### src/rtl/registrador_de_instrucoes.sv
// SAP-1 instruction register: latches one instruction word from the W-bus and presents
// the opcode unconditionally and the operand only while ei_lsb enables it.
module registrador_de_instrucoes #(
    parameter int DATA_W = 8,
    parameter int OPER_W = 4
) (
    input  logic              clk,
    input  logic              clr_msb,
    input  logic              load,
    input  logic              ei_lsb,
    input  logic [DATA_W-1:0] entrada_instrucao,
    output logic [DATA_W-1:0] saida_instrucao
);

    logic [DATA_W-1:0] ir_r;
    logic [OPER_W-1:0] operand_s;

    // Instruction storage; clr_msb clears asynchronously and overrides load.
    always_ff @(posedge clk or posedge clr_msb) begin
        if (clr_msb) begin
            ir_r <= {DATA_W{1'b0}};
        end else if (load) begin
            ir_r <= entrada_instrucao;
        end else begin
            ir_r <= ir_r;
        end
    end

    // Operand gate: ei_lsb only masks the visible field, never the stored word.
    always_comb begin
        operand_s = {OPER_W{1'b0}};
        if (ei_lsb) begin
            operand_s = ir_r[OPER_W-1:0];
        end else begin
            operand_s = {OPER_W{1'b0}};
        end
    end

    // Output word: opcode always visible, operand as gated above.
    always_comb begin
        saida_instrucao = {ir_r[DATA_W-1:OPER_W], operand_s};
    end

endmodule

### config.mk
export PLATFORM = ihp-sg13g2
export DESIGN_NAME = registrador_de_instrucoes
export DESIGN_NICKNAME = d
export VERILOG_FILES = /design/src/rtl/registrador_de_instrucoes.sv
export SDC_FILE = /design/constraint.sdc
export NUM_CORES = 1
export LEC_CHECK = 0
export ABC_AREA = 1
export BUFFER_PORTS_ARGS = -buffer_cell sg13g2_buf_2
export CAP_MARGIN = 20
export CORE_AREA = 18 18 81 84
export DETAILED_ROUTE_END_ITERATION = 6
export DIE_AREA = 0 0 99 102
export GPL_TIMING_DRIVEN = 0
export HOLD_SLACK_MARGIN = 0.12
export SYNTH_ARGS = -nofsm -noshare
export SYNTH_HDL_FRONTEND = slang
export SYNTH_SLANG_ARGS = --single-unit
### constraint.sdc
create_clock -name clk -period 0.84 [get_ports clk]
set_input_delay 0.126 -clock clk [delete_from_list [all_inputs] [get_ports clk]]
set_output_delay 0.126 -clock clk [all_outputs]
set_load 0.01 [all_outputs]
### ihp-sg13g2_excerpts/config.mk
# Some lines of ihp-sg13g2/config.mk
# The design's config.mk overrides what is set with ?=.
export DONT_USE_CELLS += \
sg13g2_lgcp_1 \
sg13g2_sighold \
sg13g2_slgcp_1 \
sg13g2_dfrbp_2
export MIN_ROUTING_LAYER    ?= Metal2
export MAX_ROUTING_LAYER    ?= Metal5
### ihp-sg13g2_excerpts/tech.lef
# Some lines of ihp-sg13g2/lef/sg13g2_tech.lef
LAYER Metal1
  TYPE ROUTING ;
  DIRECTION HORIZONTAL ;
  PITCH 0.42 ;
  WIDTH 0.16 ;
END Metal1
LAYER Metal2
  TYPE ROUTING ;
  DIRECTION VERTICAL ;
  PITCH 0.48 ;
  WIDTH 0.20 ;
END Metal2
LAYER Metal3
  TYPE ROUTING ;
  DIRECTION HORIZONTAL ;
  PITCH 0.42 ;
  WIDTH 0.20 ;
END Metal3
LAYER Metal4
  TYPE ROUTING ;
  DIRECTION VERTICAL ;
  PITCH 0.48 ;
  WIDTH 0.20 ;
END Metal4
LAYER Metal5
  TYPE ROUTING ;
  DIRECTION HORIZONTAL ;
  PITCH 0.42 ;
  WIDTH 0.20 ;
END Metal5
# Some lines of ihp-sg13g2/lef/sg13g2_stdcell.lef
SITE CoreSite
  CLASS CORE ;
  SIZE 0.48 BY 3.78 ;
END CoreSite
### ihp-sg13g2_excerpts/setRC.tcl
# Some lines of ihp-sg13g2/setRC.tcl
# kohm/um and pF/um, for estimates until the routed wires are extracted.
set_layer_rc -layer Metal2 -resistance 2.53519E-03 -capacitance 1.69121E-04
set_layer_rc -layer Metal3 -resistance 1.54329E-03 -capacitance 1.82832E-04
set_layer_rc -layer Metal4 -resistance 6.31424E-04 -capacitance 1.66454E-04
set_layer_rc -layer Metal5 -resistance 6.84051E-04 -capacitance 8.57431E-05
set_wire_rc -signal -resistance 2.07259E-03 -capacitance 1.73072E-04
set_wire_rc -clock -resistance 2.48603E-03 -capacitance 1.44812E-04
### ihp-sg13g2_excerpts/cells.lib
/* An excerpt, not the whole library; the values are those that the flow read. Cells: for some kinds
   of gate, the type with the most instances after synthesis. Some cells of the worst setup path
   after layout are included. Delay tables are given for some arcs of that path, cut to the rows and
   columns near its slews and loads. Other cells, attributes and tables are omitted. */
/* ihp-sg13g2/lib/sg13g2_stdcell_typ_1p20V_25C.lib */
library (sg13g2_stdcell_typ_1p20V_25C) {
  delay_model : table_lookup;
  capacitive_load_unit (1,pf);
  leakage_power_unit : "1pW";
  time_unit : "1ns";
  voltage_unit : "1V";
  input_threshold_pct_fall : 50;
  input_threshold_pct_rise : 50;
  nom_temperature : 25;
  nom_voltage : 1.2;
  output_threshold_pct_fall : 50;
  output_threshold_pct_rise : 50;
  slew_lower_threshold_pct_fall : 20;
  slew_lower_threshold_pct_rise : 20;
  slew_upper_threshold_pct_fall : 80;
  slew_upper_threshold_pct_rise : 80;
  operating_conditions (sg13g2_stdcell_typ_1p20V_25C) {
    process : 1;
    temperature : 25;
    voltage : 1.2;
  }
  lu_table_template (TIMING_DELAY_7x7ds1) {
    variable_1 : input_net_transition;
    variable_2 : total_output_net_capacitance;
  }
  cell (sg13g2_buf_2) {
    area : 9.072;
    pin (X) {
      direction : "output";
      function : "A";
      timing () {
        related_pin : "A";
        timing_sense : positive_unate;
        timing_type : combinational;
        cell_rise (TIMING_DELAY_7x7ds1) {
          index_1 ("0.0186, 0.0966");
          index_2 ("0.001, 0.0468");
          values ( \
            "0.0560683, 0.126202", \
            "0.0935084, 0.164723" \
          );
        }
      }
    }
    pin (A) {
      direction : "input";
      capacitance : 0.00261926;
    }
  }
  cell (sg13g2_dfrbpq_1) {
    area : 48.9888;
    cell_leakage_power : 510.516;
    pin (Q) {
      direction : "output";
      function : "IQ";
      timing () {
        related_pin : "CLK";
        timing_sense : non_unate;
        timing_type : rising_edge;
        cell_rise (TIMING_DELAY_7x7ds1) {
          index_1 ("0.0186, 0.0966, 0.174");
          index_2 ("0.001, 0.0234");
          values ( \
            "0.156312, 0.221556", \
            "0.193883, 0.259702", \
            "0.219552, 0.28525" \
          );
        }
      }
    }
    pin (CLK) {
      direction : "input";
      capacitance : 0.00276968;
    }
    pin (D) {
      direction : "input";
      capacitance : 0.00141962;
    }
    pin (RESET_B) {
      direction : "input";
      capacitance : 0.00508666;
    }
    ff (IQ,IQN) {
      clear : "RESET_B'";
      clocked_on : "CLK";
      next_state : "D";
    }
  }
  cell (sg13g2_inv_1) {
    area : 5.4432;
    cell_leakage_power : 63.0032;
    pin (Y) {
      direction : "output";
      function : "!(A)";
      timing () {
        related_pin : "A";
        timing_sense : negative_unate;
        timing_type : combinational;
        cell_rise (TIMING_DELAY_7x7ds1) {
          index_1 ("0.0186, 0.0966");
          index_2 ("0.001, 0.0234, 0.039");
          values ( \
            "0.0205647, 0.0848969, 0.128137", \
            "0.0398334, 0.127379, 0.172342" \
          );
        }
      }
    }
    pin (A) {
      direction : "input";
      capacitance : 0.00286745;
    }
  }
  cell (sg13g2_nand2_1) {
    area : 7.2576;
    pin (Y) {
      direction : "output";
      function : "!(A*B)";
      timing () {
        related_pin : "B";
        timing_sense : negative_unate;
        timing_type : combinational;
        cell_fall (TIMING_DELAY_7x7ds1) {
          index_1 ("0.0186, 0.0966");
          index_2 ("0.001, 0.0234");
          values ( \
            "0.0350609, 0.128175", \
            "0.0596944, 0.16506" \
          );
        }
      }
    }
    pin (A) {
      direction : "input";
      capacitance : 0.00288593;
    }
    pin (B) {
      direction : "input";
      capacitance : 0.00297812;
    }
  }
  cell (sg13g2_nand2_2) {
    area : 10.8864;
    cell_leakage_power : 160.595;
    pin (Y) {
      direction : "output";
      function : "!(A*B)";
    }
    pin (A) {
      direction : "input";
      capacitance : 0.00559162;
    }
    pin (B) {
      direction : "input";
      capacitance : 0.00571313;
    }
  }
}
Cells and area after synthesis, for the excerpt's cell types

Instances and area:

| library cell    | number | area (um^2) |
|---|---|---|
| nand2_2         | 16     | 174.2 |
| nand2_1         | 12     | 87.1 |
| dfrbpq_1        | 8      | 391.9 |
| inv_1           | 5      | 27.2 |
| other types (3) | 6      | 108.9 |
| all cells       | 47     | 789.3 |

Cell delays on the worst setup path of the routed design

With extracted wires. A load is pins plus wire; the timer also models wire resistance, so a delay can differ from the table's value at that load.

Path kind: reg2out
Clock arrival at the launching flip-flop: 0.1501 ns

Arc by arc:

| library cell | timing arc | edge in and out | wire delay to the input (ns) | input transition (ns) | output load (pF) | cell delay (ns) | output arrival (ns) |
|---|---|---|---|---|---|---|---|
| dfrbpq_1     | CLK to Q   | rise to rise    | 0.0000                       | 0.0457                | 0.0104           | 0.1967          | 0.3468 |
| nand2_1      | B to Y     | rise to fall    | 0.0000                       | 0.0515                | 0.0043           | 0.0598          | 0.4067 |
| inv_1        | A to Y     | fall to rise    | 0.0000                       | 0.0398                | 0.0044           | 0.0364          | 0.4431 |
| buf_2        | A to X     | rise to rise    | 0.0000                       | 0.0291                | 0.0123           | 0.0783          | 0.5214 |

Arrival: 0.5216 ns
Required time: 0.7140 ns
Setup slack: 0.1924 ns

==> results.json <==
{
  "status": "finished, final reports clean",
  "clockPowerShare": 0.182,
  "ys_seq_area_frac": 0.497,
  "drc": 0,
  "fin_tns_setup_ps": 0,
  "initial_core_util": 0.197,
  "metal4WireLength_um": 0,
  "fin_util": 0.246,
  "critPathMaxFanout": 2,
  "switching_share": 0.177,
  "fillers": 291,
  "cts_tree": "built",
  "cell_internal_pwr_w": 0.000678,
  "core_area_um2": 4010,
  "antenna_found_initial": 0,
  "cts.repair.resized": 0,
  "worstPathArrival_ps": 520,
  "hold_buffers": 0,
  "drv_slew": 0,
  "synth_top_cell_area_share": 0.497,
  "place_inst": 66,
  "syn_inst": 47,
  "synth_cell_type_count": 7,
  "p_leak_nw": 194,
  "finalCritPeriodShare": 0.771,
  "comb_power_share": 0.141,
  "totalWireLength_um": 1450,
  "finalNonFillerCells": 69,
  "yosys_warnings": 1,
  "cts_buffers": 3,
  "root_buffer": "buf_2",
  "track_usage": 0.0232,
  "routedWlPerCell_um": 21.0,
  "path_clk_slew_ps": 50,
  "power.density_nw_per_um2": 835,
  "clk_latency_ps": 150,
  "grt_pass1_wl_um": 2350,
  "finalSetupViolCount": 0,
  "synth_top_area_cell": "dfrbpq_1",
  "wl_metal2_um": 853,
  "synth-main-ff-cell": "dfrbpq_1",
  "crit_path_start": "ir_r[0]$_DFFE_PP0P_",
  "hold_violations": 0,
  "drt-vias-per-instance": 4.26,
  "drt_iter0_markers": 19,
  "critical-path-slowest-cell": "dfrbpq_1",
  "regArea_um2": 392,
  "multi_input_area_um2": 261,
  "grt_pass1_vias": 359,
  "io_pins": 20,
  "grt_overflow": 0,
  "top_register": "ir_r",
  "post-synth-top-count-cell": "nand2_2",
  "fmax_ghz": 1.54,
  "area_delta_synth_final_pct": 25.1,
  "reg2reg_depth": 2,
  "drt_pass1_iterations": 4,
  "max_stage_delay_ps": 200,
  "worstSetupStartpointType": "flop",
  "syn_area_um2": 789,
  "largest_reg_flops": 8,
  "num_tap_cells": 0,
  "r2r_start": "ir_r[3]$_DFFE_PP0P_",
  "maxSlewHeadroom": 0.872,
  "die_height_um": 102,
  "cp.required_ps": 710,
  "postCtsSetupBuffers": 0,
  "rows": 17,
  "wl_metal3_um": 596,
  "port_buffers": 18,
  "switchingPower_w": 0.000146,
  "syn-num-nets": 59,
  "antennaDiodeCount": 0,
  "drv_fanout": 0,
  "synth_area_leaders": "dfrbpq_1 (50%), nand2_2 (22%), nand2_1 (11%), buf_16 (5.7%), inv_16 (4.4%)",
  "cts.path.max_buffers": 2,
  "finClkSkew_ps": 0,
  "worst_pin_slew_ps": 321,
  "synthTopCellsByCount": "nand2_2 (16), nand2_1 (12), dfrbpq_1 (8)",
  "cts.sinks": 8,
  "reg2reg_to": "ir_r[3]$_DFFE_PP0P_",
  "vias": 294,
  "drive_gt1_frac": 0.565,
  "htreeDepth": 1,
  "power_frac_seq": 0.676,
  "synth-seq-cells": 8,
  "postSynthAreaPerCell_um2": 16.8,
  "top_regs": "ir_r (8)",
  "ant_nets": 0,
  "reg2reg_slack_ps": 440,
  "grt_max_degree": 9,
  "finalNetCount": 83,
  "irDropWorstVdd_v": 0.00291,
  "die_w_um": 99,
  "path_cells": "nand2_1 > inv_1 > buf_2",
  "grt_setup_unrepaired": "false",
  "min_period_ps": 648,
  "hold_path.class": "in -> reg",
  "maxCapViolations": 0,
  "crit_path_end_kind": "output port",
  "die_area_um2": 10100,
  "gp_congestion": 0.477,
  "cp-endpoint": "saida_instrucao[0]",
  "crit_type": "reg -> out"
}
==> worst max-delay path: cells and delay by family, from the launching register on <==
| kind | cells | cell delay, ps |
|---|---|---|
| flip-flops | 1 | 200 |
| AND/OR/NAND/NOR | 1 | 60 |
| buffers and inverters | 2 | 120 |
==> through the flow <==
stage          setup WS [ps]  cell area [µm²]  power (W)  hold slack [ps]
6_report                 192              987   0.000824              144
5_1_grt                  139              987   0.000861              135
4_1_cts                  179              987   0.000837              135
3_5_place_dp            88.6              960   0.000683              281
3_3_place_gp             310              953   0.000678              274
2_1_floorplan            423              789   0.000632              233
==> per-layer routing <==
layer | part of all wire | track usage | vias up
Metal3 | 0.41 | 0.0368 | 0
Metal2 | 0.59 | 0.0578 | 110
Metal5 | 0 | 0 | -
Metal4 | 0 | 0 | 0
Metal1 | - | - | 184
==> logic make-up after synthesis <==
group	share of synthesized area
AND/OR/NAND/NOR	0.331
buffers and inverters	0.172
flip-flops	0.497
==> layout make-up <==
| class | instances | area share |
|---|---|---|
| Buffer | 5 | 0.0754 |
| Inverter | 6 | 0.0625 |
| Multi-Input combinational cell | 28 | 0.265 |
| Sequential cell | 8 | 0.397 |
| Timing Repair Buffer | 19 | 0.173 |
| Clock buffer | 3 | 0.0276 |
==> cell usage in the layout (no fill, tap or decap), drive strengths merged <==
| master | netlist | final |
|---|---|---|
| nand2 | 28 | 28 |
| buf | 5 | 27 |
| dfrbpq | 8 | 8 |
| inv | 6 | 6 |
==> worst min-delay path by stage <==
stage | from | slack [ps] | cells past startpoint | to
after CTS | entrada_instrucao[5] | 130 | 3 | ir_r[5]$_DFFE_PP0P_
after detailed placement | ir_r[6]$_DFFE_PP0P_ | 280 | 2 | ir_r[6]$_DFFE_PP0P_
after global routing | entrada_instrucao[3] | 140 | 3 | ir_r[3]$_DFFE_PP0P_
final | load | 140 | 3 | ir_r[7]$_DFFE_PP0P_
after floorplan | entrada_instrucao[1] | 230 | 2 | ir_r[1]$_DFFE_PP0P_
after global placement | ir_r[4]$_DFFE_PP0P_ | 270 | 2 | ir_r[4]$_DFFE_PP0P_
==> power by group through the flow <==
stage / Combinational (W) / Sequential, W / Clock (W)
after floorplan: 0.0000705 / 0.000561 / 0
after global placement: 0.000114 / 0.000563 / 0
after detailed placement: 0.000119 / 0.000564 / 0
after CTS: 0.000119 / 0.000557 / 0.000160
after global routing: 0.000131 / 0.000559 / 0.000172
final: 0.000116 / 0.000557 / 0.000150
Power figures use the tool's default switching activity.
